===== src/rtl/fifo_wr_arbiter_if.sv =====
// Requester handshake and FIFO write-side bundle for fifo_wr_arbiter.
// The slave modport is the arbiter's view; the master modport is the requesters/FIFO side.
interface fifo_wr_arbiter_if #(
  parameter int DWIDTH = 8,
  parameter int AWIDTH = 4,
  parameter int NREQ   = 4
);
  logic [NREQ-1:0]        req_valid_i;
  logic [NREQ*DWIDTH-1:0] req_data_i;
  logic [NREQ-1:0]        req_ready_o;
  logic                   wr_full_i;
  logic [AWIDTH-1:0]      wr_usedw_i;
  logic                   wr_req_o;
  logic [DWIDTH-1:0]      wr_data_o;
  logic [NREQ-1:0]        grant_o;

  modport master (
    output req_valid_i, req_data_i, wr_full_i, wr_usedw_i,
    input  req_ready_o, wr_req_o, wr_data_o, grant_o
  );

  modport slave (
    input  req_valid_i, req_data_i, wr_full_i, wr_usedw_i,
    output req_ready_o, wr_req_o, wr_data_o, grant_o
  );
endinterface


===== src/rtl/fifo_wr_arbiter.sv =====
// Round-robin burst arbiter feeding several requesters into one FIFO write port.
// A grant is only issued when the FIFO has room for a whole burst plus two words of slack.
module fifo_wr_arbiter #(
  parameter int DWIDTH = 8,
  parameter int AWIDTH = 4,
  parameter int NREQ   = 4,
  parameter int BURST  = 4
) (
  input  logic             wr_clk_i,
  input  logic             aclr_i,
  fifo_wr_arbiter_if.slave bus
);
  localparam int CW  = $clog2(BURST + 1);
  localparam int PW  = $clog2(NREQ);
  localparam int AW1 = AWIDTH + 1;

  localparam logic [AW1-1:0] MAX_USED  = AW1'((2 ** AWIDTH) - 1);
  localparam logic [AW1-1:0] MIN_ROOM  = AW1'(BURST + 2);
  localparam logic [CW-1:0]  BURST_CNT = CW'(BURST);
  localparam logic [PW-1:0]  LAST_REQ  = PW'(NREQ - 1);

  typedef enum logic {IDLE = 1'b0, GRANT = 1'b1} state_t;

  state_t            r_state, w_stateNext;
  logic [NREQ-1:0]   r_grant, w_grantNext;
  logic [PW-1:0]     r_gIdx, w_gIdxNext;
  logic [PW-1:0]     r_rrPtr, w_rrPtrNext;
  logic [CW-1:0]     r_count, w_countNext;
  logic              r_wrReq, w_wrReqNext;
  logic [DWIDTH-1:0] r_wrData, w_wrDataNext;

  logic [AW1-1:0]    w_headroom;
  logic              w_room;
  logic              w_found;
  logic [PW-1:0]     w_selIdx;
  logic              w_validG;
  logic              w_beat;
  logic [CW-1:0]     w_countInc;
  logic [DWIDTH-1:0] w_dataG;
  logic [NREQ-1:0]   w_ready;

  assign w_headroom = MAX_USED - {1'b0, bus.wr_usedw_i};
  assign w_room     = (w_headroom >= MIN_ROOM) && !bus.wr_full_i;
  assign w_validG   = bus.req_valid_i[r_gIdx];
  assign w_dataG    = bus.req_data_i[r_gIdx*DWIDTH +: DWIDTH];
  assign w_ready    = ((r_state == GRANT) && !bus.wr_full_i) ? r_grant : '0;
  assign w_beat     = (r_state == GRANT) && w_validG && !bus.wr_full_i;
  assign w_countInc = r_count + 1'b1;

  assign bus.req_ready_o = w_ready;
  assign bus.grant_o     = r_grant;
  assign bus.wr_req_o    = r_wrReq;
  assign bus.wr_data_o   = r_wrData;

  // Cyclic search for the first valid requester at or above the round-robin pointer.
  always_comb begin
    int idx;
    idx      = 0;
    w_found  = 1'b0;
    w_selIdx = '0;
    for (int i = 0; i < NREQ; i++) begin
      idx = int'(r_rrPtr) + i;
      if (idx >= NREQ) idx = idx - NREQ;
      if (!w_found && bus.req_valid_i[idx]) begin
        w_found  = 1'b1;
        w_selIdx = PW'(idx);
      end
    end
  end

  always_comb begin
    w_stateNext  = r_state;
    w_grantNext  = r_grant;
    w_gIdxNext   = r_gIdx;
    w_rrPtrNext  = r_rrPtr;
    w_countNext  = r_count;
    w_wrReqNext  = 1'b0;
    w_wrDataNext = r_wrData;
    unique case (r_state)
      IDLE: begin
        if (w_room && w_found) begin
          w_stateNext = GRANT;
          w_grantNext = {{(NREQ-1){1'b0}}, 1'b1} << w_selIdx;
          w_gIdxNext  = w_selIdx;
          w_countNext = '0;
        end
      end
      GRANT: begin
        // Full stalls everything; otherwise a dropped valid or a completed burst releases.
        if (w_beat) begin
          w_wrReqNext  = 1'b1;
          w_wrDataNext = w_dataG;
          w_countNext  = w_countInc;
        end
        if ((w_beat && (w_countInc == BURST_CNT)) || (!bus.wr_full_i && !w_validG)) begin
          w_stateNext = IDLE;
          w_grantNext = '0;
          w_rrPtrNext = (r_gIdx == LAST_REQ) ? '0 : r_gIdx + 1'b1;
        end
      end
      default: begin
        w_stateNext = IDLE;
        w_grantNext = '0;
      end
    endcase
  end

  always_ff @(posedge wr_clk_i or negedge aclr_i) begin
    if (!aclr_i) begin
      r_state  <= IDLE;
      r_grant  <= '0;
      r_gIdx   <= '0;
      r_rrPtr  <= '0;
      r_count  <= '0;
      r_wrReq  <= 1'b0;
      r_wrData <= '0;
    end else begin
      r_state  <= w_stateNext;
      r_grant  <= w_grantNext;
      r_gIdx   <= w_gIdxNext;
      r_rrPtr  <= w_rrPtrNext;
      r_count  <= w_countNext;
      r_wrReq  <= w_wrReqNext;
      r_wrData <= w_wrDataNext;
    end
  end
endmodule

===== src/flat_wrapper.sv =====
// flat-port wrapper written by rule: the top's interface ports become plain ports
module fifo_wr_arbiter_flat 
#(
  parameter int DWIDTH = 8,
  parameter int AWIDTH = 4,
  parameter int NREQ   = 4,
  parameter int BURST  = 4
)
  (wr_clk_i, aclr_i, bus_req_valid_i, bus_req_data_i, bus_wr_full_i, bus_wr_usedw_i, bus_req_ready_o, bus_wr_req_o, bus_wr_data_o, bus_grant_o);
  fifo_wr_arbiter_if #(.DWIDTH(DWIDTH), .AWIDTH(AWIDTH), .NREQ(NREQ)) bus_i ();
  input  logic wr_clk_i;
  input  logic aclr_i;
  input wire logic [$bits(bus_i.req_valid_i)-1:0] bus_req_valid_i;
  input wire logic [$bits(bus_i.req_data_i)-1:0] bus_req_data_i;
  input wire logic [$bits(bus_i.wr_full_i)-1:0] bus_wr_full_i;
  input wire logic [$bits(bus_i.wr_usedw_i)-1:0] bus_wr_usedw_i;
  output wire logic [$bits(bus_i.req_ready_o)-1:0] bus_req_ready_o;
  output wire logic [$bits(bus_i.wr_req_o)-1:0] bus_wr_req_o;
  output wire logic [$bits(bus_i.wr_data_o)-1:0] bus_wr_data_o;
  output wire logic [$bits(bus_i.grant_o)-1:0] bus_grant_o;
  assign bus_i.req_valid_i = bus_req_valid_i;
  assign bus_i.req_data_i = bus_req_data_i;
  assign bus_i.wr_full_i = bus_wr_full_i;
  assign bus_i.wr_usedw_i = bus_wr_usedw_i;
  assign bus_req_ready_o = bus_i.req_ready_o;
  assign bus_wr_req_o = bus_i.wr_req_o;
  assign bus_wr_data_o = bus_i.wr_data_o;
  assign bus_grant_o = bus_i.grant_o;
  fifo_wr_arbiter #(.DWIDTH(DWIDTH), .AWIDTH(AWIDTH), .NREQ(NREQ), .BURST(BURST)) u_core (.wr_clk_i(wr_clk_i), .aclr_i(aclr_i), .bus(bus_i));
endmodule

===== config.mk =====
export PLATFORM = ihp-sg13g2
export DESIGN_NAME = fifo_wr_arbiter_flat
export DESIGN_NICKNAME = d
export VERILOG_FILES = /design/src/rtl/fifo_wr_arbiter_if.sv /design/src/rtl/fifo_wr_arbiter.sv /design/src/flat_wrapper.sv
export SDC_FILE = /design/constraint.sdc
export NUM_CORES = 1
export LEC_CHECK = 0
export BUFFER_PORTS_ARGS = -buffer_cell sg13g2_buf_2
export CORE_ASPECT_RATIO = 1.25
export CORE_MARGIN = 22
export CORE_UTILIZATION = 30
export CTS_BUF_LIST = sg13g2_buf_4
export DETAILED_ROUTE_END_ITERATION = 8
export MAX_ROUTING_LAYER = Metal4
export PLACE_DENSITY = 0.51
export RECOVER_POWER = 25
export SLEW_MARGIN = 30
export SYNTH_ARGS = -nofsm -noshare
export SYNTH_HDL_FRONTEND = slang
export SYNTH_SLANG_ARGS = --single-unit

===== constraint.sdc =====
create_clock -name wr_clk_i -period 2 [get_ports wr_clk_i]
set_input_delay 0.6 -clock wr_clk_i [delete_from_list [all_inputs] [get_ports wr_clk_i]]
set_output_delay 0.6 -clock wr_clk_i [all_outputs]
set_load 0.02 [all_outputs]

==> key figures, run 1 <==
Job
  – MaxCap Viol Count: 0

Floorplanning
  – Tap cells: 0
  – Core area: a little over 0.007 mm2
  – I/O pin cnt: 60
  – Row cnt: 25
  – Full die area: 0.0169 mm2
  – Initial Util: a little under a third
  – Chip Width: approximately 120 um
  – Die Y: between 100 and 150 um

Clocking
  – CTS Buffer Depth: 2
  – Hold Buf Count CTS: 0
  – Clock root cell: buf_4
  – Worst-skew pair later-pin latency: around 0.19 ns
  – Clk sink count: 21
  – CTS HTree Levels: 2
  – Clk slew on worst S/H paths: ~0.04 ns
  – CTS tree: done
  – Resize count post-CTS: 0
  – Post-CTS Setup Bufs: 0
  – Num CTS Buffers: 5

Placement
  – DP Area: 0.00273 mm2
  – Setup WS pre-CTS: ~0.37 ns
  – PortBufs: 58
  – Final Wtd Congestion: just under 0.6
  – DP Wirelength: approximately 4.5 mm

Power
  – Clock Power Share: about 10%
  – Leakage: 289 nW
  – Share of total power in combinational logic: 40.8%
  – Seq pwr share: between 40 and 50%
  – Cell-internal power: 0.00140 W
  – Switching Fraction: between 20% and 30%
  – NetSw: ~0.00052 W
  – Power Dens Cells: between 600 and 700 mW/mm2
  – Max VDD drop: 2.88 mV

Global routing
  – Vias in the first global route: 1,057
  – Global-route wire length before repair: around 8 mm
  – GRT overflow: 0
  – Total GRT Usage: roughly 6.3%
  – Largest net degree at the start of global routing: 9
  – Initial antenna violation count: 0

Logic synthesis
  – Syn Area/Cell: roughly 21 um2
  – Post-synth top area share: between 40% and 50%
  – Synth area leader: dfrbpq_1
  – Synthesized flop and latch total: 21
  – Synth area leaders: dfrbpq_1 46%, mux4_1 15%, mux2_1 14%
  – Mapped Area: approximately 0.0022 mm2
  – Mapped Nets: 146
  – Count of mapped cells out of synthesis: 103
  – Sequential area share after synthesis: between 40% and 50%
  – Number of synthesis warnings: 1
  – Netlist cell types: 26

Route
  – Vias post-DR: 986
  – Iteration-0 DRC Markers: 28
  – Avg WL per Cell: about 31 um
  – Metal3 Wirelength: about 1.8 mm
  – Via density per instance: between 5 and 6
  – Final WL: 5.34 mm
  – Wire length on Metal2: about 3.4 mm
  – DRC viols: 0
  – Metal4 WL: roughly 110 um
  – Number of iterations in the first detailed-routing pass: 4
  – Routed Antenna Nets: 0

Critical path
  – Critical path type: input port to primary output
  – CP Launch Type: input port
  – Setup slack, reg-to-reg: between 0.8 and 0.9 ns
  – Critical Path End Type: primary output
  – Worst-path maximum fanout: 6
  – Reg2reg start: u_core.r_gIdx[0]
  – WP data required: 1.40 ns
  – Critical path arrival: 1.03 ns
  – R2R Path End: u_core.bus.wr_data_o[3]
  – R2R depth: 5

Layout
  – Most frequent cells in the layout: 57 x buf_2, 21 x dfrbpq_1, 17 x mux2_1
  – Design Area, Final: 0.00282 mm2
  – Area growth, synth to finish: 27.5%
  – Ant diodes: 0
  – Share of post-route cells with drive strength above 1: between 30% and 40%
  – Fillers: approximately 470
  – Nets: approximately 210
  – Commonest non-fill, non-tap cell in the layout: buf_2

Timing
  – FMAX: between 600 and 700 MHz
  – Final setup margin: roughly 0.37 ns
  – RSZ-0062 raised after global routing: false
  – Skew final: 0.00272 ns
  – Max Slew Vio Count: 0
  – Tmin final: around 1.6 ns
  – Headroom to the max-slew limit: 85.0%
  – Tcrit/Tclk final: about four fifths
  – Final Hold Violating Endpoints: 0
  – Worst-margin pin slew: between 0.3 and 0.4 ns
  – Setup tns final: 0 ns
  – # setup viols final: 0
  – Max-fanout violation count: 0

Hold path
  – Hold Crit Start: u_core.r_count[1]
  – Hold path depth: 2
  – HP Class: register to register
  – WHS Endpoint: u_core.r_count[1]

Run status
  – Status: finished, final reports clean
-- critical path, stage by stage --
cell and delay [ns]:
buf_2 0.08, nor2b_2 0.12, and2_1 0.12, buf_2 0.10
-- stage by stage --
step	hold WS, ns	power [W]	utilization, %	instances
2_1_floorplan	0.287	0.00154	-	103
3_3_place_gp	0.307	0.00174	37.9	163
3_5_place_dp	0.309	0.00175	37.9	163
4_1_cts	0.321	0.00195	39.1	171
5_1_grt	0.326	0.00202	39.1	171
6_report	0.318	0.00192	39.1	171
-- Yosys cell counts --
library cell  number
and2_1             6
nand2b_1           4
nor2b_1            4
buf_1              2
a21oi_2            1
nand2_1            5
mux2_1            17
or3_1              1
inv_1              4
o21ai_1            2
buf_2              2
a21oi_1            3
nor2b_2            2
a21o_1             2
buf_8              1
a221oi_1           1
nor2_1             4
nand2_2            1
nand3_1            2
mux4_1             9
inv_4              1
dfrbpq_1          21
nor4_1             3
xor2_1             1
a22oi_1            1
nor3_1             3
-- final cells by class --
cell class | count | area [um2] | share of cell area (%)
Clock buffer | 5 | 72.6 | 2.57
Clock inverter | 3 | 16.3 | 0.579
Inverter | 5 | 32.7 | 1.16
Multi-Input combinational cell | 72 | 1100 | 38.8
Sequential cell | 21 | 1030 | 36.5
Timing Repair Buffer | 65 | 575 | 20.4
-- state kept, by name, indices dropped and copies added, names as in the netlist --
signal / cells
u_core.bus.wr_req_o: 1
u_core.r_rrPtr: 2
u_core.r_state: 1
u_core.bus.grant_o: 4
u_core.r_gIdx: 2
u_core.bus.wr_data_o: 8
u_core.r_count: 3
-- logic make-up (layout without fill, tap and decap cells) --
family	after synthesis	after routing	synth area share, %
and+or+nand+nor	35	35	14.4
xor gates and xnor gates	1	1	0.656
DFF	21	21	46.5
AOI/OAI and AO/OA	10	10	5.00
muxes	26	26	29.4
buffers and inverters	10	78	4.02
-- power groups by stage --
stage	clock, W	sequential (W)	combinational [W]
3_3_place_gp	0	0.000947	0.000790
2_1_floorplan	0	0.000985	0.000551
4_1_cts	0.000201	0.000947	0.000799
5_1_grt	0.000216	0.000962	0.000844
6_report	0.000195	0.000943	0.000784
3_5_place_dp	0	0.000953	0.000797
-- per-layer routing --
metal   GRT usage (%)  up-vias  share of wire [%]
Metal5              -        -                  0
Metal3           5.79       20                 34
Metal2           13.2      430                 64
Metal4              0        0                2.0
Metal1              -      536                  -
-- worst max path at each step --
stage                     cells past startpoint           from                  to  slack (ns)
after global routing                          4  bus_wr_full_i  bus_req_ready_o[0]        0.33
after detailed placement                      4  bus_wr_full_i  bus_req_ready_o[0]        0.37
after global placement                        4  bus_wr_full_i  bus_req_ready_o[2]        0.39
final                                         4  bus_wr_full_i  bus_req_ready_o[0]        0.37
after floorplan                               2  bus_wr_full_i  bus_req_ready_o[0]        0.56
after CTS                                     4  bus_wr_full_i  bus_req_ready_o[0]        0.36
Power figures use the tool's default switching activity.
==> inputs of run 2 (changes only) <==
==> constraint.sdc (replaced) <==
create_clock -name wr_clk_i -period 1.5 [get_ports wr_clk_i]
set_input_delay 0.45 -clock wr_clk_i [delete_from_list [all_inputs] [get_ports wr_clk_i]]
set_output_delay 0.45 -clock wr_clk_i [all_outputs]
set_load 0.02 [all_outputs]
==> run 2 against run 1 <==
  * Register-to-register slack got worse by 0.48 ns
  * Sequential share of layout area up 0.094 points
  * Hold slack barely moved
  * Highest routed layer unchanged
  * Combinational power grew 34%
  * Power up 33%
  * Cell area decreased by 0.26%
==> key figures, run 2 (synthesis results as in run 1) <==
Hold path
  – HP Class: register to register

Timing
  – Max Slew Vio Count: 0 (unchanged)
  – FMAX: a little under 800 MHz
  – Setup tns final: 0 ns (unchanged)
  – # setup viols final: 0 (unchanged)
  – Skew final: 0.00551 ns (+0.00279 ns)
  – Tmin final: approximately 1.3 ns
  – RSZ-0062 raised after global routing: false
  – Final Hold Violating Endpoints: 0 (unchanged)
  – Worst-margin pin slew: 0.238 ns (-0.137 ns)
  – Tcrit/Tclk final: between 80% and 90%
  – Max-fanout violation count: 0 (unchanged)
  – Headroom to the max-slew limit: 90.5% (+5.5 points)

Clocking
  – Resize count post-CTS: 0 (unchanged)
  – Worst-skew pair later-pin latency: 0.20 ns (about the same)
  – Hold Buf Count CTS: 0 (unchanged)
  – Post-CTS Setup Bufs: 0 (unchanged)
  – Clk slew on worst S/H paths: 0.04 ns (about the same)
  – Clk sink count: 21 (unchanged)
  – Num CTS Buffers: 5 (unchanged)
  – Clock root cell: buf_4
  – CTS tree: done
  – CTS HTree Levels: 2 (unchanged)
  – CTS Buffer Depth: 2 (unchanged)

Critical path
  – WP data required: 1.05 ns (-0.35 ns)
  – Critical Path Max Stage Delay: 0.12 ns (about the same)
  – Critical path type: input port to primary output
  – Worst-path maximum fanout: 6 (unchanged)
  – Critical path arrival: 0.85 ns (-0.18 ns)
  – Critical Path End Type: primary output
  – Most used cell, CP: buf_2
  – Cell breakdown of the critical path: buf_2 -> nor2b_2 -> and2_1 -> buf_2
  – CP Launch Type: input port
  – CP max stage cell: and2_1

Floorplanning
  – Die Y: 140 um (unchanged)
  – Tap cells: 0 (unchanged)
  – Row cnt: 25 (unchanged)
  – Core area: 0.00721 mm2 (unchanged)
  – I/O pin cnt: 60 (unchanged)
  – Initial Util: 30.7% (unchanged)
  – Chip Width: 121 um (unchanged)
  – Full die area: 0.0169 mm2 (unchanged)

Placement
  – DP Wirelength: 4.46 mm (-0.85%)
  – Cells after DPL: 162 (-0.61%)
  – PortBufs: 58 (unchanged)
  – Final Wtd Congestion: 0.605 (+2.7%)

Global routing
  – GRT overflow: 0 (unchanged)
  – Vias in the first global route: 1,123 (+6.2%)
  – Largest net degree at the start of global routing: 9 (unchanged)
  – Global-route wire length before repair: 7.81 mm (-0.36%)
  – Total GRT Usage: 6.27% (unchanged)
  – Initial antenna violation count: 0 (unchanged)

Run status
  – Status: finished, final reports clean

Layout
  – Nets: 212 (-0.47%)
  – Non-Filler Instances: 170 (-0.58%)
  – Area growth, synth to finish: 27.1%
  – Area of the multi-input gates: 0.00109 mm2 (-0.33%)
  – Seq. cell area: 0.00103 mm2 (unchanged)
  – Ant diodes: 0 (unchanged)
  – Most frequent cells in the layout: 59 x buf_2, 21 x dfrbpq_1, 17 x mux2_1
  – Fillers: 474 (+1.9%)
  – Commonest non-fill, non-tap cell in the layout: buf_2
  – Largest register FFs: 8 (unchanged)
  – Share of post-route cells with drive strength above 1: 40.0% (+0.82 points)

Power
  – Power Dens Cells: 912 mW/mm2 (+34%)
  – Max VDD drop: 3.85 mV (+34%)
  – Leakage: 286 nW (-0.96%)

Route
  – Number of iterations in the first detailed-routing pass: 4 (unchanged)
  – Via density per instance: 5.79 (+0.38%)
  – Iteration-0 DRC Markers: 33 (+18%)
  – Vias post-DR: 984 (-0.20%)
  – Routed Antenna Nets: 0 (unchanged)
  – Avg WL per Cell: 30.9 um (-1.2%)
  – Final WL: 5.25 mm (-1.8%)
  – DRC viols: 0 (unchanged)

Job
  – MaxCap Viol Count: 0 (unchanged)
## run 2: changes by cell type in the layout (fill, tap and decap cells not counted)
cell / delta
buf_1: -3
buf_2: +2
nand2_2: -1
nand2_1: +1
## run 2: final timing paths
kind | from | to | slack, ns | depth (start not counted)
max | bus_wr_full_i | bus_req_ready_o[2] | 0.20 | 4
min | u_core.bus.wr_data_o[4] | u_core.bus.wr_data_o[4] | 0.32 | 1
max reg2reg | u_core.r_gIdx[0] | u_core.bus.wr_data_o[1] | 0.35 | 5
min reg2reg | u_core.bus.wr_data_o[4] | u_core.bus.wr_data_o[4] | 0.32 | 1
max in group asynchronous | aclr_i | u_core.r_gIdx[1] | 0.61 | 2
min in group asynchronous | aclr_i | u_core.r_state | 0.59 | 1
## run 2: area by class of cell
class,count,area share [%]
multi-input combinational,72,38.8
sequential,21,36.6
timing repair buffer,64,20.3
clock buffer,5,2.58
inverter,5,1.16
clock inverter,3,0.580
## run 2: where the power goes
group          internal, W  switching [W]
clock             0.000129       0.000137
sequential         0.00113       0.000123
combinational     0.000608       0.000440
total              0.00186       0.000701
## run 2: critical path: cells and delay by family
family / cells / cell delay [ns]
buf+inv: 2 / 0.17
simple gates: 2 / 0.23
## run 2: metal layers
layer	track usage, %	wire, um	vias to the layer above	part of all wire, %
Metal1	-	-	532	-
Metal2	13.2	3360	436	64
Metal3	5.77	1820	16	35
Metal4	0	62	0	1.2
Metal5	-	0	-	0
## run 2: per-stage QoR
step                total power (W)  setup slack, ns  util (%)  cell area, um2  hold slack, ns
floorplan                   0.00205            0.328         -            2210           0.287
global placement            0.00232            0.174      37.9            2730           0.301
finish                      0.00257            0.202      39.0            2810           0.317
global route                0.00270            0.166      39.0            2810           0.326
detailed placement          0.00233            0.155      37.9            2730           0.311
CTS                         0.00259            0.179      39.1            2820           0.322
